==> config.mk <==
export PLATFORM = asap7
export DESIGN_NAME = spi_flash_sequencer
export DESIGN_NICKNAME = d
export VERILOG_FILES = /design/src/rtl/spi_flash_pkg.sv /design/src/rtl/spi_bit_engine.sv /design/src/rtl/spi_flash_sequencer.sv
export SDC_FILE = /design/constraint.sdc
export NUM_CORES = 1
export LEC_CHECK = 0
export ABC_CLOCK_PERIOD_IN_PS = 415
export BUFFER_PORTS_ARGS = -buffer_cell BUFx2_ASAP7_75t_R
export CAP_MARGIN = 20
export CORE_ASPECT_RATIO = 1.1
export CORE_MARGIN = 1
export CORE_UTILIZATION = 50
export CORNER = BC
export CTS_CLUSTER_DIAMETER = 25
export DETAILED_ROUTE_END_ITERATION = 7
export PLACE_DENSITY = 0.72
export SLEW_MARGIN = 40
export SYNTH_ARGS = -nofsm -noshare
export SYNTH_HDL_FRONTEND = slang
export SYNTH_SLANG_ARGS = --single-unit
==> constraint.sdc <==
# times in ps, capacitances in fF
create_clock -name clk -period 415 [get_ports clk]
set_clock_uncertainty 5 [all_clocks]
set_input_delay 83 -clock clk [delete_from_list [all_inputs] [get_ports clk]]
set_output_delay 83 -clock clk [all_outputs]
set_load 1 [all_outputs]
==> src/rtl/spi_flash_pkg.sv <==
// Shared definitions for the SPI flash command sequencer: opcode encodings,
// flash instruction bytes and sequencer state encodings.
package spi_flash_pkg;

    localparam logic [1:0] OP_RDID = 2'b00;
    localparam logic [1:0] OP_RDSR = 2'b01;
    localparam logic [1:0] OP_READ = 2'b10;
    localparam logic [1:0] OP_RSVD = 2'b11;

    localparam logic [7:0] INST_RDID = 8'h9F;
    localparam logic [7:0] INST_RDSR = 8'h05;
    localparam logic [7:0] INST_READ = 8'h03;

    typedef enum logic [2:0] {
        ST_IDLE,
        ST_ERR,
        ST_CS_SETUP,
        ST_SEND_INST,
        ST_SEND_ADDR,
        ST_RECV,
        ST_CS_HOLD,
        ST_CS_IDLE
    } seq_state_e;

    // Instruction byte put on the wire for a (non-reserved) opcode.
    function automatic logic [7:0] inst_for(input logic [1:0] op);
        case (op)
            OP_RDID: return INST_RDID;
            OP_RDSR: return INST_RDSR;
            default: return INST_READ;
        endcase
    endfunction

endpackage

==> src/rtl/spi_bit_engine.sv <==
// Mode-0 SPI byte engine running at clk/2. A load starts (or seamlessly
// continues) an 8-bit transfer: SPICLK low phase then high phase per bit,
// MISO captured on the rising SPICLK edge, MOSI advanced on the falling one.
// One shift register serves both directions: received bits enter at the LSB
// as transmit bits leave at the MSB.
module spi_bit_engine (
    input  logic       clk,
    input  logic       reset,
    input  logic       load_i,
    input  logic [7:0] tx_byte_i,
    input  logic       rx_en_i,
    input  logic       miso_i,
    output logic       sclk_o,
    output logic       mosi_o,
    output logic       byte_done_o,
    output logic [7:0] rx_byte_o
);

    logic       active_q;
    logic       ph_q;
    logic       miso_q;
    logic [2:0] bit_q;
    logic [7:0] sh_q;
    logic [7:0] rx_q;

    // Bit sequencing: load has priority so the next byte follows the last
    // falling edge of the current one without a gap.
    always_ff @(posedge clk) begin
        if (reset) begin
            active_q <= 1'b0;
            ph_q     <= 1'b0;
            miso_q   <= 1'b0;
            bit_q    <= 3'd0;
            sh_q     <= 8'h00;
            rx_q     <= 8'h00;
        end else if (load_i) begin
            active_q <= 1'b1;
            ph_q     <= 1'b0;
            bit_q    <= 3'd0;
            sh_q     <= tx_byte_i;
        end else if (active_q) begin
            if (!ph_q) begin
                ph_q   <= 1'b1;
                miso_q <= miso_i;
                if (bit_q == 3'd7 && rx_en_i) begin
                    rx_q <= {sh_q[6:0], miso_i};
                end
            end else begin
                ph_q  <= 1'b0;
                sh_q  <= {sh_q[6:0], miso_q};
                bit_q <= bit_q + 3'd1;
                if (bit_q == 3'd7) begin
                    active_q <= 1'b0;
                end
            end
        end
    end

    assign sclk_o      = ph_q;
    assign mosi_o      = active_q & sh_q[7];
    assign byte_done_o = active_q & ph_q & (bit_q == 3'd7);
    assign rx_byte_o   = rx_q;

endmodule

==> src/rtl/spi_flash_sequencer.sv <==
// Command-level SPI flash controller: accepts RDID / RDSR / READ, frames the
// transfer with chip_select setup/hold/idle gaps, and returns each received
// byte with a one-cycle strobe.
module spi_flash_sequencer
    import spi_flash_pkg::*;
#(
    parameter int unsigned CS_SETUP = 1,
    parameter int unsigned CS_HOLD  = 1,
    parameter int unsigned CS_IDLE  = 4,
    parameter int unsigned LEN_W    = 8
) (
    input  logic             clk,
    input  logic             reset,
    input  logic             cmd_valid,
    output logic             cmd_ready,
    input  logic [1:0]       cmd_op,
    input  logic [23:0]      cmd_addr,
    input  logic [LEN_W-1:0] cmd_len,
    output logic [7:0]       rx_data,
    output logic             rx_valid,
    output logic             done,
    output logic             err,
    output logic             busy,
    input  logic             SPIMISO,
    output logic             SPICLK,
    output logic             SPIMOSI,
    output logic             chip_select
);

    seq_state_e       state_q, state_d;
    logic [3:0]       cnt_q, cnt_d;
    logic [LEN_W-1:0] bcnt_q, bcnt_d;
    logic [1:0]       op_q, op_d;
    logic [23:0]      addr_q, addr_d;
    logic [LEN_W-1:0] len_q, len_d;

    logic             eng_load;
    logic [7:0]       eng_tx;
    logic             byte_done;

    spi_bit_engine u_engine (
        .clk         (clk),
        .reset       (reset),
        .load_i      (eng_load),
        .tx_byte_i   (eng_tx),
        .rx_en_i     (state_q == ST_RECV),
        .miso_i      (SPIMISO),
        .sclk_o      (SPICLK),
        .mosi_o      (SPIMOSI),
        .byte_done_o (byte_done),
        .rx_byte_o   (rx_data)
    );

    // State, timers, byte counter and the captured command.
    always_ff @(posedge clk) begin
        if (reset) begin
            state_q <= ST_IDLE;
            cnt_q   <= 4'd0;
            bcnt_q  <= '0;
            op_q    <= OP_RDID;
            addr_q  <= 24'h0;
            len_q   <= '0;
        end else begin
            state_q <= state_d;
            cnt_q   <= cnt_d;
            bcnt_q  <= bcnt_d;
            op_q    <= op_d;
            addr_q  <= addr_d;
            len_q   <= len_d;
        end
    end

    // Next-state logic; byte loads are issued on the byte_done cycle so the
    // serial clock runs continuously from the instruction to the last byte.
    always_comb begin
        state_d  = state_q;
        cnt_d    = cnt_q;
        bcnt_d   = bcnt_q;
        op_d     = op_q;
        addr_d   = addr_q;
        len_d    = len_q;
        eng_load = 1'b0;
        eng_tx   = 8'h00;
        case (state_q)
            ST_IDLE: begin
                if (cmd_valid) begin
                    op_d   = cmd_op;
                    addr_d = cmd_addr;
                    cnt_d  = 4'd0;
                    bcnt_d = '0;
                    if (cmd_op == OP_READ) begin
                        len_d = cmd_len;
                    end else if (cmd_op == OP_RDID) begin
                        len_d = LEN_W'(3);
                    end else begin
                        len_d = LEN_W'(1);
                    end
                    if (cmd_op == OP_RSVD) begin
                        state_d = ST_ERR;
                    end else begin
                        state_d = ST_CS_SETUP;
                    end
                end
            end
            ST_ERR: begin
                state_d = ST_IDLE;
            end
            ST_CS_SETUP: begin
                if (cnt_q == 4'(CS_SETUP - 1)) begin
                    eng_load = 1'b1;
                    eng_tx   = inst_for(op_q);
                    cnt_d    = 4'd0;
                    state_d  = ST_SEND_INST;
                end else begin
                    cnt_d = cnt_q + 4'd1;
                end
            end
            ST_SEND_INST: begin
                if (byte_done) begin
                    eng_load = 1'b1;
                    if (op_q == OP_READ) begin
                        eng_tx  = addr_q[23:16];
                        cnt_d   = 4'd0;
                        state_d = ST_SEND_ADDR;
                    end else begin
                        bcnt_d  = '0;
                        state_d = ST_RECV;
                    end
                end
            end
            ST_SEND_ADDR: begin
                if (byte_done) begin
                    if (cnt_q == 4'd0) begin
                        eng_load = 1'b1;
                        eng_tx   = addr_q[15:8];
                        cnt_d    = 4'd1;
                    end else if (cnt_q == 4'd1) begin
                        eng_load = 1'b1;
                        eng_tx   = addr_q[7:0];
                        cnt_d    = 4'd2;
                    end else if (len_q != '0) begin
                        eng_load = 1'b1;
                        bcnt_d   = '0;
                        state_d  = ST_RECV;
                    end else begin
                        cnt_d   = 4'd0;
                        state_d = ST_CS_HOLD;
                    end
                end
            end
            ST_RECV: begin
                if (byte_done) begin
                    // Compare against len-1 so a full-scale length never wraps.
                    if (bcnt_q == len_q - LEN_W'(1)) begin
                        cnt_d   = 4'd0;
                        state_d = ST_CS_HOLD;
                    end else begin
                        eng_load = 1'b1;
                        bcnt_d   = bcnt_q + LEN_W'(1);
                    end
                end
            end
            ST_CS_HOLD: begin
                if (cnt_q == 4'(CS_HOLD - 1)) begin
                    cnt_d   = 4'd0;
                    state_d = ST_CS_IDLE;
                end else begin
                    cnt_d = cnt_q + 4'd1;
                end
            end
            ST_CS_IDLE: begin
                if (cnt_q == 4'(CS_IDLE - 1)) begin
                    cnt_d   = 4'd0;
                    state_d = ST_IDLE;
                end else begin
                    cnt_d = cnt_q + 4'd1;
                end
            end
            default: begin
                state_d = ST_IDLE;
            end
        endcase
    end

    assign cmd_ready   = (state_q == ST_IDLE);
    assign busy        = (state_q != ST_IDLE);
    assign err         = (state_q == ST_ERR);
    assign done        = (state_q == ST_CS_IDLE) && (cnt_q == 4'd0);
    assign rx_valid    = byte_done && (state_q == ST_RECV);
    assign chip_select = !((state_q == ST_CS_SETUP) || (state_q == ST_SEND_INST) ||
                           (state_q == ST_SEND_ADDR) || (state_q == ST_RECV) ||
                           (state_q == ST_CS_HOLD));

endmodule

; Word level (Yosys, flattened, before mapping)
; Cells that the tools add are included.
[op_classes]
add_sub_neg = 4
n_eq_ne = 30
n_mux = 63
n_bitwise = 5
n_reduce_logical = 28
[ops]
columns = op, n
row1 = $mux 8, 19
row2 = $mux 4, 11
row3 = $pmux 8 s4, 1
row4 = $mux 3, 10
row5 = $ne 2x2->1 const B, 14
row6 = $pmux 3 s8, 1
row7 = $pmux 4 s6, 1
row8 = $pmux 8 s3, 1
row9 = $reduce_and 10->1, 2
row10 = $pmux 8 s2, 1
row11 = $eq 3x3->1 const B, 5
row12 = $mux 1, 14
row13 = $add 8x1->8 const B, 1
row14 = $eq 8x8->1, 1
row15 = $reduce_and 8->1, 1
row16 = $reduce_bool 8->1, 1
row17 = $sub 8x1->8 const B, 1
row18 = $eq 2x2->1 const B, 3
row19 = $eq 3x2->1 const B, 2
row20 = $mux 2, 3
row21 = $reduce_and 2->1, 3
row22 = $reduce_bool 6->1, 1
row23 = $add 4x1->4 const B, 1
row24 = $eq 4x1->1 const B, 1
row25 = other kinds (20), 31
[totals]
ff_bits = 71
wordCells = 142

; Depth between registers and ports, before layout
[depth]
ltp_word = 8
depth_mapped = 10

; Modules after synthesis
; From an unflattened synthesis, not the netlist that was laid out.
[unflattened]
cells_unflattened = 470
area_unflattened_um2 = 58.801
[by_module_without_submodules]
columns = module, instances, cells_per_inst, area_each_um2, seq_area_each_um2
row1 = spi_flash_sequencer, 1, 358, 43.492, 14.288
row2 = spi_bit_engine, 1, 112, 15.309, 6.415

; Worst setup path before layout
; No wires, ideal clock.
[synth_path]
path_type = flip-flop to flip-flop
start = reg len_q[2]
end = reg u_engine.bit_q[0]
setup_time_ps = 15.4
arrival_time_ps = 255.7
required_time_ps = 394.6
path_slack_ps = 138.9
stages_incl_launch_ff = 9
n_path_buf = 1
path_cell_list = DFFHQNx1 > AND4x1 > AND4x1 > XNOR2x2 > OR2x2 > OR4x1 > BUFx2 > NAND2x1 > AND4x1
[synth_between]
elab_chain_cells = 7
[synth_rtl]
columns = item, line_no
row1 = start: declaration, spi_flash_sequencer.sv:35  ; logic [LEN_W-1:0] len_q, len_d;
row2 = start signal: assignment, spi_flash_sequencer.sv:69  ; len_q <= len_d;
row3 = branches (longest 5 deep; another with $sub 8x1->8), -
row4 = $pmux 1 s4 *, spi_flash_sequencer.sv:84  ; case (state_q)
row5 = $reduce_or 2->1 (no source line) *, -
row6 = end signal: assignment, spi_bit_engine.sv:51  ; bit_q <= bit_q + 3'd1;
row7 = end: declaration, spi_bit_engine.sv:22  ; logic [2:0] bit_q;
; Every way passes the cells marked *.
; A chain may end at the register's enable or synchronous reset.

; Worst setup path in the final report
[layout_path]
start = reg len_q[2]
end = reg u_engine.rx_q[2], in the netlist u_engine.rx_byte_o[2]
[layout_between]
elab_chain_cells = 8
[layout_rtl]
columns = item, line_no
row1 = branches (longest 5 deep; another with $sub 8x1->8), -
row2 = $pmux 1 s4 *, spi_flash_sequencer.sv:84
row3 = $not 1->1 (no source line) *, -
row4 = $reduce_and 4->1 (no source line) *, -
row5 = end signal: assignment, spi_bit_engine.sv:46  ; rx_q <= {sh_q[6:0], miso_i};
row6 = end: declaration, spi_bit_engine.sv:24  ; logic [7:0] rx_q;
; Marked as above.

==> flow_summary.yaml <==
clocking:
  cts_inserted_buffers: 9
  clk_pin_slew_ps: 19
  cts_tree: "built"
  ctsHoldBuffers: 0
  cts-resized-gates: 0
  clock-sinks: 71
  htreeDepth: 3
  cts_setup_buffers: 0
  cts_buffer_depth: 2
  clk_latency_ps: 48
  cts_root_buffer: "BUFx4"
timing:
  fin_setup_tns_ps: 0
  rsz0062_at_grt: "false"
  tightest_slew_ps: 133
  slew_violations: 0
  max_freq_mhz: 3040
  hold_viol: 0
  slew_headroom_pct: 58.4
  min_period_over_period_pct: 79.4
  period_needed_ps: 329
  finalSetupViolations: 0
power_and_ir_drop:
  p_leak_nw: 39.0
  ir_worst_vdd_uv: 5490
  power_density_nw_per_um2: 17600
critical_path:
  max_stage_delay_ps: 74
  crit_path_max_fanout: 23
  arrival_ps: 359
  crit_family: "simple AND/OR/NAND/NOR gates"
  worst-r2r-cell-count: 7
  crit_buf_inv: 0
  required_ps: 444
  critPathLaunchType: "register"
  path_class: "register to register"
  cp-end-kind: "register"
  crit_path_top_delay_cell: "AOI211x1"
  cp_cell_sequence: "AND4x1, AND4x1, XNOR2x2, OR2x2, OR4x1, AOI211x1, AOI211x1"
  cp.depth: 7
finish:
  fill_cells: 616
  nNetsFinal: 521
  antenna_cells: 0
  fin_cells: 570
  drive_gt1_share_pct: 36.1
  final_util_pct: 56.8
  area_growth_pct: 10.6
status:
  status: "finished clean"
logic_synthesis:
  ys_warn_count: 1
  avgSynthCellArea_sq_um: 0.130
  syn_nets: 483
  yosysTopAreaCellShare_pct: 35.7
  synth_common_cells: "DFFHQNx1, NAND2x1, INVx1"
  yosys-top-cells-area: "DFFHQNx1, OA211x2, NAND2x1, AND3x1, OA21x2"
  async_reset_ff_share_pct: 0
  synth_area_leader_cell: "DFFHQNx1"
  ys_types: 34
  ys_seq_area_share_pct: 35.7
  synth_most_common_cell: "DFFHQNx1"
  synth_area_sq_um: 58.0
  ys.flop_type: "DFFHQNx1"
  syn-instance-count: 445
  ys_ff_latch: 71
grt:
  grt_max_degree: 35
  grt_pass1_wl_microns: 1760
  grt_pass1_vias: 3807
  overflow: 0
  grt_usage_pct: 8.21
routing:
  via_count: 4193
  drt_first_iter_violations: 120
  antenna_left: 0
  wl_per_cell_microns: 1.91
  post-route-drc-count: 0
  drt_wl_total_microns: 1090
  first_pass_iters: 4
  avgViaCountPerCell: 7.36
floorplanning:
  core_sq_um: 113
  die_area_sq_um: 163
  initial_core_util_pct: 51.3
  chipWidth_microns: 12.3
  die_y_microns: 13.3
  io_pins: 54
  rows: 41
place:
  detailed_place_hpwl_microns: 804
  routabilityCongestion: 0.527
  io_buffers: 53
  placed_cells: 554
hold_path:
  worstHoldPathType: "register to register"
  hold_path_depth: 1
run:
  max_cap_violations: 0
registers in the layout, summed over array words and instances (netlist names):
signal / flops
u_engine.sclk_o: 1
op_q: 2
u_engine.active_q: 1
u_engine.bit_q: 3
u_engine.sh_q: 8
addr_q: 24
u_engine.rx_byte_o: 8
cnt_q: 4
u_engine.miso_q: 1
state_q: 3
len_q: 8
bcnt_q: 8
logic make-up (layout without fill, tap and decap cells):
logic type,count (synthesis),count (layout),share of synthesized area (%)
xor+xnor,10,10,2.77
compound gates,134,134,28.7
simple gates,167,167,26.3
flops,71,71,35.7
buf+inv,63,106,6.54
through the flow:
stage | power (mW) | hold WS, ps | cell area, sq um | setup WS, ps
4_1_cts | 1.13 | 37.2 | 64.1 | 89.0
5_1_grt | 1.17 | 38.7 | 64.1 | 77.5
3_5_place_dp | 0.936 | 37.0 | 62.2 | 88.8
3_3_place_gp | 0.933 | 36.7 | 62.2 | 93.3
6_report | 1.13 | 37.2 | 64.1 | 85.5
2_1_floorplan | 0.897 | 34.0 | 58.0 | 139
layer usage:
metal  track usage [%]  routed length, microns  vias to the layer above
M1                   -                       -                     1692
M4                2.53                      89                       47
M2                19.6                     441                     2224
M5                3.15                      43                        0
M6                   0                       0                        0
M3                15.2                     514                      230
M7                   0                       0                        -
layout make-up:
type	count	area [sq um]	share of cell area [%]
Timing Repair Buffer	55	4.10	6.39
Inverter	35	1.53	2.39
Multi-Input combinational cell	311	33.5	52.2
Tap cell	82	2.39	3.73
Sequential cell	71	20.7	32.3
Clock inverter	3	0.262	0.409
Clock buffer	13	1.66	2.59
cell usage in the layout (no fill, tap or decap), types with 3 or more instances in the layout:
cell / n
BUFx4: 9
INVx1: 35
AND4x1: 10
OA211x2: 34
XOR2x2: 3
OR3x1: 19
AND3x1: 26
AOI211x1: 12
OR5x1: 3
AOI21x1: 4
OAI21x1: 6
AND2x2: 25
OR2x2: 7
BUFx2: 54
AO21x1: 24
NAND2x1: 40
AO221x1: 4
OA22x2: 3
OR4x1: 9
NOR2x1: 22
XNOR2x2: 7
OA21x2: 22
AOI221x1: 9
AO32x1: 11
DFFHQNx1: 71
path summary, 6_finish.rpt:
path	startpoint	to	slack, ps
max	len_q[2]	u_engine.rx_byte_o[2]	86
min	bcnt_q[6]	bcnt_q[6]	37
max reg2reg	len_q[2]	u_engine.rx_byte_o[2]	86
min reg2reg	bcnt_q[6]	bcnt_q[6]	37
power breakdown:
part           switching (mW)  internal (mW)  total [mW]
Sequential             0.0694          0.359       0.428
Clock                  0.0986          0.103       0.202
Combinational           0.248          0.251       0.500
Total                   0.416          0.713        1.13
Power figures use the tool's default switching activity.
